This run uses the ASAP7 PDK with modified .lib files. The gates' delay, capacitance and power values were changed, so the results differ from those of the original ASAP7. The other PDK files (.lef, .gds, wire RC) are unchanged.

### src/rtl/text_renderer.sv
// Character-cell text overlay: a 2x16 character buffer rendered through an
// external glyph ROM with a two-stage pixel pipeline, plus a write/clear FSM.
module text_renderer #(
  parameter int X0 = 32,
  parameter int Y0 = 64
) (
  input  logic       clk,
  input  logic       reset_n,
  input  logic [8:0] hpos,
  input  logic [8:0] vpos,
  input  logic       display_on,
  input  logic       ch_valid,
  input  logic [6:0] ch_data,
  output logic       ch_ready,
  input  logic       clear_req,
  output logic       busy,
  output logic [4:0] cursor,
  output logic [6:0] rom_digit,
  output logic [2:0] rom_yofs,
  input  logic [4:0] rom_bits,
  output logic       pixel
);

  localparam logic [6:0] SPACE = 7'h20;
  localparam logic [6:0] LF    = 7'h0A;
  localparam logic [9:0] X0_W  = 10'(X0);
  localparam logic [9:0] X1_W  = 10'(X0 + 128);
  localparam logic [9:0] Y0_W  = 10'(Y0);
  localparam logic [9:0] Y1_W  = 10'(Y0 + 16);
  localparam logic [8:0] X0_9  = 9'(X0);
  localparam logic [8:0] Y0_9  = 9'(Y0);

  typedef enum logic {IDLE, CLEAR} state_t;

  state_t     state_q, state_d;
  logic [4:0] cursor_q, cursor_d;
  logic [4:0] clr_idx_q, clr_idx_d;
  logic [6:0] buf_q [32];
  logic [6:0] buf_d [32];

  logic       vld_p1_q, vld_p1_d;
  logic [6:0] char_p1_q, char_p1_d;
  logic [2:0] gy_p1_q, gy_p1_d;
  logic [2:0] px_p1_q, px_p1_d;
  logic       pixel_p2_q, pixel_p2_d;

  logic [6:0] relx;
  logic [3:0] rely;
  logic       in_win;

  // Bit 4 of the ROM row is the leftmost pixel of the glyph.
  function automatic logic glyph_bit(input logic [4:0] bits, input logic [2:0] px);
    case (px)
      3'd0:    glyph_bit = bits[4];
      3'd1:    glyph_bit = bits[3];
      3'd2:    glyph_bit = bits[2];
      3'd3:    glyph_bit = bits[1];
      3'd4:    glyph_bit = bits[0];
      default: glyph_bit = 1'b0;
    endcase
  endfunction

  always_comb begin
    relx   = 7'(hpos - X0_9);
    rely   = 4'(vpos - Y0_9);
    in_win = ({1'b0, hpos} >= X0_W) && ({1'b0, hpos} < X1_W) &&
             ({1'b0, vpos} >= Y0_W) && ({1'b0, vpos} < Y1_W);

    // stage 1: buffer lookup and window qualification
    vld_p1_d  = in_win & display_on;
    char_p1_d = buf_q[{rely[3], relx[6:3]}];
    gy_p1_d   = rely[2:0];
    px_p1_d   = relx[2:0];

    // stage 2: glyph bit select, blanking the gutter outside the 5x5 glyph
    pixel_p2_d = vld_p1_q & (gy_p1_q < 3'd5) & (px_p1_q < 3'd5) &
                 glyph_bit(rom_bits, px_p1_q);
  end

  always_comb begin
    state_d   = state_q;
    cursor_d  = cursor_q;
    clr_idx_d = clr_idx_q;
    buf_d     = buf_q;
    ch_ready  = (state_q == IDLE) & ~clear_req;
    busy      = (state_q == CLEAR);
    case (state_q)
      IDLE: begin
        if (clear_req) begin
          state_d   = CLEAR;
          clr_idx_d = 5'd0;
        end else if (ch_valid) begin
          if (ch_data == LF) begin
            cursor_d = {~cursor_q[4], 4'b0000};
          end else begin
            buf_d[cursor_q] = ch_data;
            cursor_d        = cursor_q + 5'd1;
          end
        end
      end
      CLEAR: begin
        buf_d[clr_idx_q] = SPACE;
        clr_idx_d        = clr_idx_q + 5'd1;
        if (clr_idx_q == 5'd31) begin
          state_d  = IDLE;
          cursor_d = 5'd0;
        end
      end
      default: state_d = IDLE;
    endcase
  end

  always_ff @(posedge clk or negedge reset_n) begin
    if (!reset_n) begin
      state_q    <= IDLE;
      cursor_q   <= 5'd0;
      clr_idx_q  <= 5'd0;
      for (int i = 0; i < 32; i++) buf_q[i] <= SPACE;
      vld_p1_q   <= 1'b0;
      char_p1_q  <= SPACE;
      gy_p1_q    <= 3'd0;
      px_p1_q    <= 3'd0;
      pixel_p2_q <= 1'b0;
    end else begin
      state_q    <= state_d;
      cursor_q   <= cursor_d;
      clr_idx_q  <= clr_idx_d;
      buf_q      <= buf_d;
      vld_p1_q   <= vld_p1_d;
      char_p1_q  <= char_p1_d;
      gy_p1_q    <= gy_p1_d;
      px_p1_q    <= px_p1_d;
      pixel_p2_q <= pixel_p2_d;
    end
  end

  assign cursor    = cursor_q;
  assign rom_digit = char_p1_q;
  assign rom_yofs  = gy_p1_q;
  assign pixel     = pixel_p2_q;

endmodule

### config.mk
export PLATFORM = asap7
export DESIGN_NAME = text_renderer
export DESIGN_NICKNAME = d
export VERILOG_FILES = /design/src/rtl/text_renderer.sv
export SDC_FILE = /design/constraint.sdc
export NUM_CORES = 1
export LEC_CHECK = 0
export ABC_AREA = 1
export CAP_MARGIN = 20
export CELL_PAD_IN_SITES_DETAIL_PLACEMENT = 1
export CELL_PAD_IN_SITES_GLOBAL_PLACEMENT = 1
export CORE_MARGIN = 1
export CORE_UTILIZATION = 50
export CORNER = WC
export CTS_BUF_LIST = BUFx8_ASAP7_75t_R
export DETAILED_ROUTE_END_ITERATION = 12
export DONT_BUFFER_PORTS = 1
export HOLD_SLACK_MARGIN = 2.0
export PLACE_DENSITY = 0.79
export SETUP_SLACK_MARGIN = 50.0
export SLEW_MARGIN = 20
export SYNTH_ARGS = -nofsm -noshare
export SYNTH_HDL_FRONTEND = slang
export SYNTH_SLANG_ARGS = --single-unit
export WC_NLDM_LIB_FILES = /design/modified/asap7sc7p5t_AO_RVT_SS_nldm_211120.lib /design/modified/asap7sc7p5t_INVBUF_RVT_SS_nldm_220122.lib /design/modified/asap7sc7p5t_OA_RVT_SS_nldm_211120.lib /design/modified/asap7sc7p5t_SIMPLE_RVT_SS_nldm_211120.lib /design/modified/asap7sc7p5t_SEQ_RVT_SS_nldm_220123.lib
### constraint.sdc
# times in ps, capacitances in fF
create_clock -name clk -period 460 [get_ports clk]
set_input_delay 46 -clock clk [delete_from_list [all_inputs] [get_ports clk]]
set_output_delay 46 -clock clk [all_outputs]
set_load 10 [all_outputs]
### asap7_excerpts/config.mk
# From asap7/config.mk (excerpt)
# The design's config.mk overrides what is set with ?=.
export DONT_USE_CELLS          = *x1p*_ASAP7* *xp*_ASAP7*
export DONT_USE_CELLS          += SDF* ICG*
export IO_PLACER_H             ?= M4
export IO_PLACER_V             ?= M5
export MIN_ROUTING_LAYER       ?= M2
export MIN_CLK_ROUTING_LAYER   ?= M4
export MAX_ROUTING_LAYER       ?= M7
### asap7_excerpts/tech.lef
# From asap7/lef/asap7_tech_1x_201209.lef (excerpt)
LAYER M1
  TYPE ROUTING ;
  DIRECTION VERTICAL ;
  PITCH 0.036 ;
  WIDTH 0.018 ;
END M1
LAYER M2
  TYPE ROUTING ;
  DIRECTION HORIZONTAL ;
  WIDTH 0.018 ;
  PITCH 0.045 0.036 ;
END M2
LAYER M3
  TYPE ROUTING ;
  DIRECTION VERTICAL ;
  PITCH 0.036 ;
  WIDTH 0.018 ;
END M3
LAYER M4
  TYPE ROUTING ;
  DIRECTION HORIZONTAL ;
  PITCH 0.048 ;
  WIDTH 0.024 ;
END M4
LAYER M5
  TYPE ROUTING ;
  DIRECTION VERTICAL ;
  PITCH 0.048 ;
  WIDTH 0.024 ;
END M5
LAYER M6
  TYPE ROUTING ;
  DIRECTION HORIZONTAL ;
  PITCH 0.064 ;
  WIDTH 0.032 ;
END M6
LAYER M7
  TYPE ROUTING ;
  DIRECTION VERTICAL ;
  PITCH 0.064 ;
  WIDTH 0.032 ;
  TYPE ROUTING ;
  DIRECTION VERTICAL ;
END M7
# From asap7/lef/asap7sc7p5t_28_R_1x_220121a.lef (excerpt)
SITE asap7sc7p5t
  CLASS CORE ;
  SIZE 0.054 BY 0.270 ;
END asap7sc7p5t
### asap7_excerpts/setRC.tcl
# From asap7/setRC.tcl (excerpt)
# Resistance in kohm and capacitance in fF, per um of wire. Final timing uses extracted values instead.
set_layer_rc -layer M2 -resistance 4.62311E-02 -capacitance 1.84542E-01
set_layer_rc -layer M3 -resistance 3.63251E-02 -capacitance 1.53955E-01
set_layer_rc -layer M4 -resistance 2.03083E-02 -capacitance 1.89434E-01
set_layer_rc -layer M5 -resistance 1.93005E-02 -capacitance 1.71593E-01
set_layer_rc -layer M6 -resistance 1.18619E-02 -capacitance 1.76146E-01
set_layer_rc -layer M7 -resistance 1.25311E-02 -capacitance 1.47030E-01
set_wire_rc -signal -resistance 3.23151E-02 -capacitance 1.73323E-01
set_wire_rc -clock -resistance 5.13971E-02 -capacitance 1.44549E-01
### asap7_excerpts/modified/cells.lib
/* modified .lib (not the original values) */
/* Excerpt of the modified library that the flow read. It holds, for a selection of cell families,
   the type with the most instances after synthesis of the first run. It also covers part of the
   worst setup path after layout of the first run. Delay tables are given for some arcs of that
   path, cut to the rows and columns near its slews and loads. Where several tables fit an arc's
   edges, the slowest sets its delay; tables that set no delay on this path are left out. Further
   tables are examples, with their first few index points only. Units and nominal conditions, the
   same in each file, are given once. Other cells, attributes and tables are omitted. */
/* /design/modified/asap7sc7p5t_AO_RVT_SS_nldm_211120.lib (modified) */
library (asap7sc7p5t_AO_RVT_SS_nldm_211120) {
  delay_model : table_lookup;
  capacitive_load_unit (1,ff);
  leakage_power_unit : "1pW";
  time_unit : "1ps";
  voltage_unit : "1V";
  nom_voltage : 0.63;
  lu_table_template (delay_template_7x7_x1) {
    variable_1 : input_net_transition;
    variable_2 : total_output_net_capacitance;
  }
  cell (AOI21x1_ASAP7_75t_R) {
    area : 0.11664;
    leakage_power () {
      value : 850.122;
    }
    pin (Y) {
      direction : output;
      function : "(!A1 * !B) + (!A2 * !B)";
      max_capacitance : 23.04;
      timing () {
        related_pin : "A2";
        timing_sense : negative_unate;
        timing_type : combinational;
        cell_rise (delay_template_7x7_x1) {
          index_1 ("80, 160, 320");
          index_2 ("0.72, 1.44");
          values ( \
            "31.1108, 38.4548", \
            "38.9738, 48.0931", \
            "49.4503, 61.508" \
          );
        }
      }
    }
    pin (A1) {
      direction : input;
      capacitance : 1.3177;
    }
    pin (A2) {
      direction : input;
      capacitance : 1.13325;
    }
    pin (B) {
      direction : input;
      capacitance : 1.36493;
    }
  }
}
/* /design/modified/asap7sc7p5t_INVBUF_RVT_SS_nldm_220122.lib (modified) */
library (asap7sc7p5t_INVBUF_RVT_SS_nldm_211120) {
  lu_table_template (delay_template_7x7_x1) {
    variable_1 : input_net_transition;
    variable_2 : total_output_net_capacitance;
  }
  cell (BUFx2_ASAP7_75t_R) {
    area : 0.0729;
    leakage_power () {
      value : 1150.4;
    }
    pin (Y) {
      direction : output;
      function : "A";
      max_capacitance : 92.16;
      timing () {
        related_pin : "A";
        timing_sense : positive_unate;
        timing_type : combinational;
        cell_rise (delay_template_7x7_x1) {
          index_1 ("5, 10");
          index_2 ("1.44, 2.88");
          values ( \
            "17.085, 20.7934", \
            "18.4129, 22.1379" \
          );
        }
      }
    }
    pin (A) {
      direction : input;
      capacitance : 0.460915;
    }
  }
  cell (INVx1_ASAP7_75t_R) {
    area : 0.04374;
    leakage_power () {
      value : 530.369;
    }
    pin (Y) {
      direction : output;
      function : "!A";
      max_capacitance : 46.08;
      timing () {
        related_pin : "A";
        timing_sense : negative_unate;
        timing_type : combinational;
        cell_rise (delay_template_7x7_x1) {
          index_1 ("40, 80, 160");
          index_2 ("1.44, 2.88, 5.76");
          values ( \
            "35.1423, 48.3466, 72.5043", \
            "47.162, 65.4004, 92.4054", \
            "62.6979, 88.1821, 126.049" \
          );
        }
      }
    }
    pin (A) {
      direction : input;
      capacitance : 0.561403;
    }
  }
}
/* /design/modified/asap7sc7p5t_OA_RVT_SS_nldm_211120.lib (modified) */
library (asap7sc7p5t_OA_RVT_SS_nldm_211120) {
  lu_table_template (delay_template_7x7_x1) {
    variable_1 : input_net_transition;
    variable_2 : total_output_net_capacitance;
  }
  power_lut_template (power_template_7x7_x1) {
    variable_1 : input_transition_time;
    variable_2 : total_output_net_capacitance;
  }
  cell (OAI21x1_ASAP7_75t_R) {
    area : 0.11664;
    leakage_power () {
      value : 1699.2;
    }
    pin (Y) {
      direction : output;
      function : "(!A1 * !A2) + (!B)";
      max_capacitance : 46.08;
      timing () {
        related_pin : "B";
        timing_sense : negative_unate;
        timing_type : combinational;
        when : "(!A1 * A2)";
        cell_rise (delay_template_7x7_x1) {
          index_1 ("20, 40");
          index_2 ("0.72, 1.44");
          values ( \
            "12.8645, 15.7765", \
            "16.9815, 21.0486" \
          );
        }
      }
      internal_power () {
        related_pin : "B";
        when : "(!A1 * A2)";
        rise_power (power_template_7x7_x1) {
          index_1 ("5, 10, 20");
          index_2 ("0.72, 1.44, 2.88");
          values ( \
            "0.275932, 0.279384, 0.282414", \
            "0.271027, 0.274472, 0.279357", \
            "0.264413, 0.269053, 0.272309" \
          );
        }
      }
    }
    pin (A1) {
      direction : input;
      capacitance : 1.23389;
    }
    pin (A2) {
      direction : input;
      capacitance : 1.04924;
    }
    pin (B) {
      direction : input;
      capacitance : 1.40107;
    }
  }
}
/* /design/modified/asap7sc7p5t_SIMPLE_RVT_SS_nldm_211120.lib (modified) */
library (asap7sc7p5t_SIMPLE_RVT_SS_nldm_211120) {
  lu_table_template (delay_template_7x7_x1) {
    variable_1 : input_net_transition;
    variable_2 : total_output_net_capacitance;
  }
  power_lut_template (power_template_7x7_x1) {
    variable_1 : input_transition_time;
    variable_2 : total_output_net_capacitance;
  }
  cell (AND3x1_ASAP7_75t_R) {
    area : 0.08748;
    leakage_power () {
      value : 708.666;
    }
    pin (Y) {
      direction : output;
      function : "(A * B * C)";
      max_capacitance : 46.08;
      timing () {
        related_pin : "A";
        timing_sense : positive_unate;
        timing_type : combinational;
        cell_rise (delay_template_7x7_x1) {
          index_1 ("40, 80");
          index_2 ("2.88, 5.76, 11.52, 23.04");
          values ( \
            "54.2412, 71.886, 106.336, 174.852", \
            "63.0411, 80.7902, 115.285, 183.82" \
          );
        }
      }
      internal_power () {
        related_pin : "C";
        rise_power (power_template_7x7_x1) {
          index_1 ("5, 10");
          index_2 ("0.72, 1.44, 2.88");
          values ( \
            "0.0630014, 0.0653425, 0.0677498", \
            "0.0614979, 0.063787, 0.0661918" \
          );
        }
      }
    }
    pin (A) {
      direction : input;
      capacitance : 0.466368;
    }
    pin (B) {
      direction : input;
      capacitance : 0.434463;
    }
    pin (C) {
      direction : input;
      capacitance : 0.433792;
    }
  }
  cell (NAND2x1_ASAP7_75t_R) {
    area : 0.08748;
    leakage_power () {
      value : 683.333;
    }
    pin (Y) {
      direction : output;
      function : "(!A) + (!B)";
      max_capacitance : 46.08;
      timing () {
        related_pin : "B";
        timing_sense : negative_unate;
        timing_type : combinational;
        cell_fall (delay_template_7x7_x1) {
          index_1 ("40, 80, 160, 320");
          index_2 ("5.76, 11.52");
          values ( \
            "53.544, 84.2409", \
            "69.6861, 101.446", \
            "93.0365, 133.919", \
            "122.861, 178.194" \
          );
        }
      }
    }
    pin (A) {
      direction : input;
      capacitance : 1.13763;
    }
    pin (B) {
      direction : input;
      capacitance : 1.13707;
    }
  }
  cell (NOR2x1_ASAP7_75t_R) {
    area : 0.08748;
    leakage_power () {
      value : 879.144;
    }
    pin (Y) {
      direction : output;
      function : "(!A * !B)";
      max_capacitance : 46.08;
      timing () {
        related_pin : "A";
        timing_sense : negative_unate;
        timing_type : combinational;
        cell_rise (delay_template_7x7_x1) {
          index_1 ("5, 10");
          index_2 ("0.72, 1.44");
          values ( \
            "16.3153, 21.7559", \
            "18.2249, 23.7058" \
          );
        }
      }
    }
    pin (A) {
      direction : input;
      capacitance : 1.00602;
    }
    pin (B) {
      direction : input;
      capacitance : 1.02255;
    }
  }
  cell (OR4x1_ASAP7_75t_R) {
    area : 0.10206;
    leakage_power () {
      value : 557.793;
    }
    pin (Y) {
      direction : output;
      function : "(A) + (B) + (C) + (D)";
      max_capacitance : 46.08;
      timing () {
        related_pin : "A";
        timing_sense : positive_unate;
        timing_type : combinational;
        cell_rise (delay_template_7x7_x1) {
          index_1 ("5, 10");
          index_2 ("0.72, 1.44");
          values ( \
            "24.5532, 30.7685", \
            "26.94, 33.1565" \
          );
        }
      }
    }
    pin (A) {
      direction : input;
      capacitance : 0.620467;
    }
    pin (B) {
      direction : input;
      capacitance : 0.571066;
    }
    pin (C) {
      direction : input;
      capacitance : 0.566555;
    }
    pin (D) {
      direction : input;
      capacitance : 0.58794;
    }
  }
  cell (TIEHIx1_ASAP7_75t_R) {
    area : 0.04374;
    leakage_power () {
      value : 0.643256;
    }
    pin (H) {
      direction : output;
      function : "1";
    }
  }
  cell (XNOR2x2_ASAP7_75t_R) {
    area : 0.16038;
    leakage_power () {
      value : 2591.17;
    }
    pin (Y) {
      direction : output;
      function : "(A * B) + (!A * !B)";
      max_capacitance : 92.16;
      timing () {
        related_pin : "A";
        timing_sense : positive_unate;
        timing_type : combinational;
        when : "B";
        cell_rise (delay_template_7x7_x1) {
          index_1 ("5, 10, 20");
          index_2 ("1.44, 2.88");
          values ( \
            "41.8937, 49.6252", \
            "43.6323, 51.3665", \
            "47.059, 54.779" \
          );
        }
      }
    }
    pin (A) {
      direction : input;
      capacitance : 1.04654;
    }
    pin (B) {
      direction : input;
      capacitance : 0.996198;
    }
  }
}
/* /design/modified/asap7sc7p5t_SEQ_RVT_SS_nldm_220123.lib (modified) */
library (asap7sc7p5t_SEQ_RVT_SS_nldm_220123) {
  lu_table_template (delay_template_7x7) {
    variable_1 : input_net_transition;
    variable_2 : total_output_net_capacitance;
  }
  power_lut_template (passive_power_template_7x1) {
    variable_1 : input_transition_time;
  }
  cell (DFFASRHQNx1_ASAP7_75t_R) {
    area : 0.37908;
    leakage_power () {
      value : 2322.55;
    }
    pin (QN) {
      direction : output;
      function : "IQN";
      max_capacitance : 46.08;
      timing () {
        related_pin : "CLK";
        timing_sense : non_unate;
        timing_type : rising_edge;
        cell_fall (delay_template_7x7) {
          index_1 ("10, 20");
          index_2 ("2.88, 5.76");
          values ( \
            "82.485, 98.5031", \
            "85.3577, 101.383" \
          );
        }
      }
    }
    pin (CLK) {
      direction : input;
      capacitance : 0.407943;
      internal_power () {
        when : "(!D * !RESETN * !SETN * !QN)";
        rise_power (passive_power_template_7x1) {
          index_1 ("5, 10, 20");
          values ( \
            "0.146465, 0.14538, 0.143662" \
          );
        }
      }
    }
    pin (D) {
      direction : input;
      capacitance : 0.496142;
    }
    pin (RESETN) {
      direction : input;
      capacitance : 0.661783;
    }
    pin (SETN) {
      direction : input;
      capacitance : 0.964825;
    }
    ff (IQN,IQNN) {
      clear : "!SETN";
      clocked_on : "CLK";
      next_state : "!D";
      preset : "!RESETN";
    }
  }
}
# results with the modified .lib
## The excerpt's cells in the synthesized netlist of the first run

Cells by type:

| cell type | number | total area (sq um) |
|---|---|---|
| OAI21x1 | 607 | 70.800 |
| AND3x1 | 345 | 30.181 |
| INVx1 | 277 | 12.116 |
| DFFASRHQNx1 | 250 | 94.770 |
| BUFx2 | 115 | 8.384 |
| NOR2x1 | 83 | 7.261 |
| NAND2x1 | 54 | 4.724 |
| AOI21x1 | 37 | 4.316 |
| XNOR2x2 | 1 | 0.160 |
| OR4x1 | 1 | 0.102 |
| TIEHIx1 | 1 | 0.044 |
| types not in the excerpt (21) | 446 | 48.478 |
| total | 2217 | 281.336 |

## Slew, load and delay along the final worst setup path of the first run

Loads are pin plus wire capacitance. Wire resistance can move a delay away from a plain table lookup.

| start of the path | value |
|---|---|
| path type | register to register |
| clock arrival at the launching flip-flop | 80.6 ps |

Arcs:

| cell type | arc | transitions | wire delay to the input (ps) | input slew (ps) | load (fF) | arc delay (ps) |
|---|---|---|---|---|---|---|
| DFFASRHQNx1 | CLK->QN | rise->fall | 0.0 | 13.4 | 4.03 | 89.7 |
| INVx1 | A->Y | fall->rise | 0.3 | 57.2 | 2.14 | 47.7 |
| AND3x1 | A->Y | rise->rise | 0.1 | 59.4 | 6.49 | 79.7 |
| NAND2x1 | B->Y | rise->fall | 1.8 | 96.6 | 6.25 | 76.4 |
| AOI21x1 | A2->Y | fall->rise | 1.8 | 98.9 | 1.32 | 39.4 |
| OAI21x1 | A1->Y | rise->fall | 0.1 | 61.9 | 1.45 | 25.1 |
| OAI21x1 | B->Y | fall->rise | 0.1 | 29.7 | 0.76 | 15.0 |

| at the end point | value |
|---|---|
| arrival time | 458.0 ps |
| required time | 511.6 ps |
| path slack | 53.5 ps |

# results with the modified .lib
==> results by group, run 1 <==
Outcome
  • Outcome: complete, but fails checks
  • Failing checks: slew limit

Power
  • Leakage power: 2496 nW
  • PD cells: 5305 mW/mm^2
  • Max IR drop VDD: 0.002741 V
  • Total design power: 1.621 mW

Route
  • Detail Route Antenna Nets: 0
  • WL M2: 2759 um
  • WL/cell: 2.860 um
  • WL final: 7659 um
  • DR pass1 iterations: 4
  • Vias/cell: 8.215
  • Vias: 22000
  • DR WL M3: 3957 um
  • Post-route DRC: 0
  • First DRT Iteration DRCs: 473
  • M4 routed WL: 781 um

Global routing
  • Total gr overflow: 0
  • Total GRT Usage: 13.71%
  • Vias in the first global route: 20230
  • First-pass GRT wire length: 11520 um
  • Largest net degree at the start of global routing: 250

Critical path
  • RR Endpoint: buf_q[110]
  • Crit. End Element: flop
  • Worst r2r src: clr_idx_q[4]
  • Crit-path slowest cell: DFFASRHQNx1
  • Worst Path Arrival: 458 ps
  • R2R setup slack: 54 ps
  • CP Launch Type: flop
  • Setup CP Type: flop to flop
  • Critical path's largest stage delay: 90 ps
  • Required time of the critical path: 512 ps
  • Largest fanout on the critical path: 7
  • Most used cell, CP: OAI21x1
  • R2R cell count: 6
  • Worst-path cell chain: INVx1, AND3x1, NAND2x1, AOI21x1, OAI21x1, OAI21x1

Timing
  • Slew Limit Fails: 46
  • Setup ws final: 53.55 ps
  • Fmax: 2460 MHz
  • RSZ-0062 raised after global routing: true
  • Worst Skew: 5.098 ps
  • Minimum clock period: 406.5 ps
  • Max-slew headroom: -14.09%
  • Setup Viol. Count Final: 0
  • Tcrit/Tclk final: 88.36%
  • Final hold vios: 0
  • Setup TNS: 0 ps
  • Worst Max-Slew Pin Slew: 365.1 ps

Clocking
  • CTS tree: built
  • Root buf cell: BUFx8
  • Clock latency on the worst-skew pair: 81 ps
  • Max H-tree Level: 2
  • Clock sink count: 250
  • Clock buffer depth: 3
  • Number of buffers created by CTS: 39
  • Worst-path clk slew: 14 ps

Floorplan
  • Die Y: 25.72 um
  • Core outline area: 555.6 um^2
  • Initial Utilization: 50.64%
  • Die W: 25.72 um
  • Std cell rows: 87
  • IO Pins: 53
  • Die ar.: 661.5 um^2

Synthesis
  • Syn Area/Cell: 0.1269 um^2
  • Synth warn: 1
  • Synthesized netlist cell count: 2217
  • Post-Syn Area: 281.3 um^2
  • Post-synthesis sequential area ratio: 33.69%
  • Yosys reg bits: 250
  • Yosys cell types: 32

Flow run
  • Max-cap viol count: 0

Layout
  • Final core utilization: 55.00%
  • Final layout net count: 2516
  • Commonest non-fill, non-tap cell in the layout: OAI21x1
  • Antenna Diode Count: 0
  • Layout cell share with drive strength beyond 1: 23.48%
  • Most frequent cells in the layout: OAI21x1 (607), AND3x1 (344), INVx1 (261), DFFASRHQNx1 (250), TIEHIx1 (250)
  • Final non-filler cell area: 305.6 um^2
  • Area Overhead vs Synth: 8.623%

Place
  • Final GP Congestion: 0.5754
  • Dpl cell area: 290.1 um^2
  • Post-DP HPWL: 4801 um
  • Setup slack at placement: 29.55 ps
  • PortBufs: 0

Worst hold path
  • Hold/Removal Path Class: primary input to asynchronous set/reset pin
-- synth_stat cells, drive strengths merged --
| library cell | instances | share of area [%] |
|---|---|---|
| OA211 | 101 | 4.2 |
| AND5 | 1 | 0.041 |
| AO21 | 17 | 0.53 |
| BUF | 180 | 5.9 |
| OAI21 | 607 | 25 |
| NAND2 | 54 | 1.7 |
| TIEHI | 1 | 0.016 |
| AND4 | 2 | 0.073 |
| AND2 | 166 | 5.8 |
| NOR3 | 3 | 0.17 |
| XNOR2 | 1 | 0.057 |
| INV | 294 | 4.8 |
| DFFASRHQN | 250 | 34 |
| OR4 | 1 | 0.036 |
| NOR2 | 83 | 2.6 |
| OR3 | 1 | 0.031 |
| AO32 | 1 | 0.041 |
| AOI211 | 5 | 0.31 |
| AOI21 | 37 | 1.5 |
| AND3 | 353 | 11 |
| OA21 | 59 | 2.1 |
-- worst max-delay path, delay by kind of cell (launching register included) --
family                 cells  cell delay [ps]
AOI/OAI and AO/OA          3               79
buffers and inverters      1               48
DFF                        1               90
and+or+nand+nor            2              156
-- stage by stage --
stage | instances | hold WS [ps]
finish | 2678 | 3.900
global route | 2678 | 2.162
CTS | 2666 | 2.001
detailed placement | 2551 | 31.34
global placement | 2551 | 31.34
floorplan | 2466 | 12.58
-- per-layer routing --
layer / global-route usage, % / up-vias / share of wire (%)
M3: 29.15 / 1373 / 52
M5: 2.442 / 0 / 2.1
M2: 32.37 / 12720 / 36
M4: 2.606 / 128 / 10
M6: 0 / 0 / 0
M1: - / 7776 / -
M7: 0 / - / 0
-- how the worst max path moves through the flow --
stage                             from    endpoint  depth (start not counted)
final                     clr_idx_q[4]  buf_q[110]                          6
after global routing      clr_idx_q[4]  buf_q[110]                          6
after CTS                         busy    ch_ready                          4
after detailed placement     cursor[3]  buf_q[134]                          8
after global placement       cursor[3]  buf_q[135]                          8
after floorplan              cursor[2]  buf_q[187]                          8
-- cells by family (layout without fill, tap and decap cells) --
| logic type | after synthesis | after routing | synth area share [%] |
|---|---|---|---|
| DFF | 250 | 250 | 33.69 |
| AOI/OAI and AO/OA | 827 | 827 | 33.91 |
| and+or+nand+nor | 664 | 664 | 21.67 |
| other | 1 | 250 | 0.01555 |
| buffers and inverters | 474 | 512 | 10.67 |
| xor gates and xnor gates | 1 | 1 | 0.05701 |
-- sequential cells by signal (all words and copies together), names as in the netlist --
name       flops
cursor         5
busy           1
rom_yofs       3
clr_idx_q      5
vld_p1_q       1
buf_q        224
px_p1_q        3
pixel          1
rom_digit      7
-- final cells by class --
class | count | area, um^2
Tap cell | 174 | 5.074
Clock buffer | 47 | 8.223
Fill cell | 3989 | 250.0
Inverter | 294 | 13.98
Sequential cell | 250 | 94.77
Multi-Input combinational cell | 1492 | 156.7
Timing Repair Buffer | 154 | 14.99
Tie cell | 250 | 10.94
Clock inverter | 17 | 0.9040
-- where the power goes --
part	total, mW	internal, mW	switching, mW
sequential	0.347	0.282	0.0649
combinational	0.818	0.250	0.566
clock	0.456	0.262	0.194
-- timing repair --
item,4_1_cts,5_1_grt
setup buffers,9,3
endpoints found under the hold margin,266,70
hold buffers,42,7
setup endpoints to repair,167,129
pin swaps,0,2
No activity file was read; power rests on OpenSTA's default activity.
==> run 2: changes to the inputs <==
clock period = 515 ps   (was 460 ps; I/O delays follow)
# results with the modified .lib
==> run 2 against run 1 <==
Net effect: the run now ends clean; sequential share of layout area up 0.32 points; core utilization down 0.56 points; power down 10%; sequential power down 10%; critical path depth up 3; worst hold slack better by 3.7 ps; routed wire length down 1.7%; clock power down 3%; first-iteration DRC count up 4.9%; register-to-register slack better by 22 ps; flip-flop and latch count unchanged; design area down 1.0%; largest power group unchanged.
==> results by group, run 2 (synthesized netlist as in run 1, its figures left out) <==
Worst hold path
  • Hold Path End: px_p1_q[0]
  • Hold/Removal Path Class: primary input to flop
  • Min-delay src: hpos[0]
  • Hold Path Depth: 3

Timing
  • Fmax: 2276 MHz
  • Slew Limit Fails: 0
  • Tcrit/Tclk final: 85.33%
  • Max-slew headroom: 30.83%
  • Final hold vios: 0
  • Worst Skew: 4.867 ps
  • Worst Max-Slew Pin Slew: 221.4 ps
  • Setup TNS: 0 ps
  • Minimum clock period: 439.5 ps
  • Setup Viol. Count Final: 0
  • RSZ-0062 raised after global routing: false

Layout
  • Top reg by flops: buf_q
  • FILL cells: 4015
  • Area Overhead vs Synth: 7.519%
  • Final core utilization: 54.45%
  • Most frequent cells in the layout: OAI21x1 (607), AND3x1 (345), INVx1 (281), DFFASRHQNx1 (250), TIEHIx1 (250)
  • Register area: 94.77 um^2
  • Final non-filler cell area: 302.5 um^2
  • Number of flip-flops under the largest register name: 224
  • Multi-input logic area: 156.5 um^2
  • Final layout net count: 2471
  • Commonest non-fill, non-tap cell in the layout: OAI21x1
  • Layout cell share with drive strength beyond 1: 21.39%
  • Antenna Diode Count: 0

Place
  • Post-DP HPWL: 4778 um
  • Final GP Congestion: 0.5615
  • PortBufs: 0
  • Dpl cell area: 289.1 um^2

Critical path
  • RR Endpoint: buf_q[4]
  • R2R cell count: 9
  • Required time of the critical path: 566 ps
  • Worst r2r src: cursor[2]
  • Largest fanout on the critical path: 14
  • Setup CP Type: flop to flop
  • Worst Path Arrival: 490 ps
  • R2R setup slack: 76 ps
  • CP Launch Type: flop
  • Crit. End Element: flop

Power
  • PD cells: 4817 mW/mm^2
  • Total design power: 1.457 mW
  • Max IR drop VDD: 0.002263 V
  • Leakage power: 2457 nW

Route
  • WL final: 7532 um
  • Vias: 21890
  • Post-route DRC: 0
  • Detail Route Antenna Nets: 0
  • Vias/cell: 8.296
  • WL/cell: 2.855 um
  • First DRT Iteration DRCs: 496
  • DR pass1 iterations: 4

Clocking
  • Max H-tree Level: 2
  • Clock latency on the worst-skew pair: 80 ps
  • Post-CTS Setup Inserts: 0
  • Worst-path clk slew: 14 ps
  • Clock sink count: 250
  • CTS tree: built
  • Root buf cell: BUFx8
  • Hold_buf cts: 22
  • Clock buffer depth: 3
  • Number of buffers created by CTS: 37

Outcome
  • Outcome: completed

Floorplan
  • Initial Utilization: 50.64%
  • Die W: 25.72 um
  • Die ar.: 661.5 um^2
  • Die Y: 25.72 um
  • IO Pins: 53
  • Core outline area: 555.6 um^2
  • Std cell rows: 87

Flow run
  • Max-cap viol count: 0

Global routing
  • M3 usage: 28.34%
  • M2 Use GR: 31.82%
  • Total gr overflow: 0
  • Total GRT Usage: 13.50%
  • Largest net degree at the start of global routing: 233
  • First-pass GRT wire length: 11360 um
  • GR Util M4: 2.808%
  • Vias in the first global route: 19900
  • Global routing's busiest layer: M2
-- run 2: metrics by stage --
step | setup WS (ps) | hold slack, ps | std cells
6_report | 75.54 | 7.591 | 2638
5_1_grt | 60.34 | 2.442 | 2638
4_1_cts | 77.90 | 2.129 | 2632
3_5_place_dp | 81.68 | 36.84 | 2543
3_3_place_gp | 93.11 | 36.85 | 2543
2_1_floorplan | 97.49 | 18.08 | 2466
-- run 2: critical path, cell delays in order, from the launching register on --
cell         delay, ps
DFFASRHQNx1        102
INVx6               31
BUFx3               41
AND3x4              51
AND2x4              36
INVx1               23
OAI21x1             22
BUFx3               48
OAI21x1             32
OAI21x1             16
-- run 2: worst max-delay path by stage --
stage | slack (ps) | to | from
after floorplan | 97 | buf_q[131] | cursor[3]
after global placement | 93 | buf_q[0] | cursor[2]
after detailed placement | 82 | buf_q[0] | cursor[2]
after CTS | 78 | buf_q[0] | cursor[2]
after global routing | 60 | buf_q[0] | cursor[2]
final | 76 | buf_q[4] | cursor[2]
-- run 2: final cells by class --
type,instances,share of cell area [%]
tap,174,1.677
multi-input combinational,1492,51.75
sequential,250,31.33
clock buffer,54,3.123
timing repair buffer,111,3.789
clock inverter,13,0.2265
inverter,294,4.492
tie,250,3.615
-- run 2: per-layer routing --
layer	up-vias	share of wire (%)	wire [um]
M1	7691	-	-
M2	12640	35	2666
M3	1395	51	3849
M4	150	11	810
M5	5	2.6	197
M6	0	0.11	8
M7	-	0	0
-- run 2: where the power goes --
part | switching (mW) | internal, mW | leakage (nW)
clock network | 0.175 | 0.267 | 114
logic | 0.493 | 0.209 | 2060
registers | 0.0600 | 0.251 | 279
==> run 3: changes to the inputs <==
==> constraint.sdc (replaced) <==
# times in ps, capacitances in fF
create_clock -name clk -period 515 [get_ports clk]
set_input_delay 51.5 -clock clk [delete_from_list [all_inputs] [get_ports clk]]
set_output_delay 51.5 -clock clk [all_outputs]
set_load 0.5 [all_outputs]
# results with the modified .lib
==> run 3 against run 2 <==
Net effect: routed wire length up 0.21%; design area down 0.26%; global-route usage about the same; die area stayed put; combinational power about the same; clock-buffer cell count shrank 11; core utilization down 0.14 points; flip-flop and latch count stayed put; worst setup slack improved by 0.31 ps; largest cell class unchanged; largest power group unchanged; highest routed layer is now M5.
==> results by group, run 3 (synthesized netlist as in run 1, its figures left out) <==
Timing
  • Final hold vios: 0
  • Worst Skew: 4.979 ps
  • Setup TNS: 0 ps
  • Fmax: 2277 MHz
  • Slew Limit Fails: 0
  • Minimum clock period: 439.2 ps
  • RSZ-0062 raised after global routing: false
  • Worst Max-Slew Pin Slew: 227.2 ps
  • Max-slew headroom: 29.01%
  • Tcrit/Tclk final: 85.27%
  • Setup Viol. Count Final: 0
  • Setup ws final: 75.85 ps
  • Final hold slack: 7.600 ps

Global routing
  • First-pass GRT wire length: 11390 um
  • Total gr overflow: 0
  • Vias in the first global route: 20220
  • Total GRT Usage: 13.53%
  • Largest net degree at the start of global routing: 246

Critical path
  • Largest fanout on the critical path: 12
  • Setup CP Type: flop to flop
  • Crit. End Element: flop
  • R2R setup slack: 76 ps
  • CP Launch Type: flop
  • Required time of the critical path: 565 ps
  • Worst Path Arrival: 489 ps

Floorplan
  • Core outline area: 555.6 um^2
  • IO Pins: 53
  • Die Y: 25.72 um
  • Die ar.: 661.5 um^2
  • Die W: 25.72 um
  • Std cell rows: 87
  • Initial Utilization: 50.64%

Layout
  • Final layout net count: 2480
  • Layout cell share with drive strength beyond 1: 21.10%
  • Final non-filler cell area: 301.7 um^2
  • Number of flip-flops under the largest register name: 224
  • Multi-input logic area: 156.5 um^2
  • Area Overhead vs Synth: 7.245%
  • Commonest non-fill, non-tap cell in the layout: OAI21x1
  • FILL cells: 3951
  • Final non-filler cell total: 2639
  • Top reg by flops: buf_q
  • Antenna Diode Count: 0
  • Most frequent cells in the layout: OAI21x1 (607), AND3x1 (345), INVx1 (289), DFFASRHQNx1 (250), TIEHIx1 (250)
  • Register area: 94.77 um^2

Place
  • Post-DP HPWL: 4743 um
  • PortBufs: 0
  • Setup slack at placement: 86.97 ps
  • Final GP Congestion: 0.5736
  • Placed cells: 2544
  • Dpl cell area: 288.9 um^2

Route
  • DR pass1 iterations: 4
  • M4 routed WL: 907 um
  • Vias: 21830
  • DR WL M3: 3937 um
  • WL/cell: 2.860 um
  • Detail Route Antenna Nets: 0
  • WL M2: 2568 um
  • WL final: 7548 um
  • Post-route DRC: 0
  • Vias/cell: 8.270
  • First DRT Iteration DRCs: 444

Clocking
  • Clock latency on the worst-skew pair: 80 ps
  • CTS tree: built
  • Clock buffer depth: 3
  • Clock sink count: 250
  • Number of buffers created by CTS: 37
  • Max H-tree Level: 2
  • Root buf cell: BUFx8
  • Worst-path clk slew: 14 ps

Power
  • Leakage power: 2448 nW
  • PD cells: 4625 mW/mm^2
  • Max IR drop VDD: 0.002887 V

Outcome
  • Outcome: completed

Worst hold path
  • Hold/Removal Path Class: primary input to flop

Flow run
  • Max-cap viol count: 0
[run 3: repair_timing]
action                    CTS  global route
hold buffers               24             7
setup buffers               0             0
hold endpoints to repair  252            52
[run 3: critical path: stages, from the launching register on]
cell and delay, ps:
DFFASRHQNx1 96, INVx4 39, AND2x4 52, AND2x2 54, INVx2 25, OAI21x1 38
BUFx3 50, OAI21x1 31, OAI21x1 15
[run 3: worst paths after layout]
kind                                start     endpoint  depth (start not counted)
worst max-delay path            cursor[0]   buf_q[210]                          8
worst min-delay path              vpos[1]  rom_yofs[1]                          3
worst max register to register  cursor[0]   buf_q[210]                          8
worst min register to register   vld_p1_q        pixel                          1
max in group asynchronous         reset_n    buf_q[54]                          6
min in group asynchronous         reset_n   buf_q[145]                          3
[run 3: stage by stage]
| stage | utilization (%) | power, mW |
|---|---|---|
| finish | 54.31 | 1.395 |
| global route | 54.31 | 1.449 |
| CTS | 53.82 | 1.380 |
| detailed placement | 52.00 | 0.9865 |
| global placement | 52.00 | 0.9726 |
| floorplan | - | 0.9236 |
[run 3: per-layer routing]
| layer | vias up | track usage [%] | share of wire, % |
|---|---|---|---|
| M3 | 1421 | 29.20 | 52 |
| M2 | 12570 | 31.24 | 34 |
| M1 | 7701 | - | - |
| M4 | 131 | 3.289 | 12 |
| M7 | - | 0 | 0 |
| M6 | 0 | 0 | 0 |
| M5 | 0 | 1.845 | 1.8 |
[run 3: area by class of cell]
class	instances	area share, %
multi-input combinational	1492	51.88
sequential	250	31.41
inverter	294	4.504
timing repair buffer	120	4.165
tie	250	3.624
clock buffer	43	2.493
tap	174	1.682
clock inverter	16	0.2416
[run 3: report_power, final]
part | switching (mW) | internal, mW
logic | 0.483 | 0.217
registers | 0.0606 | 0.251
clock network | 0.168 | 0.214
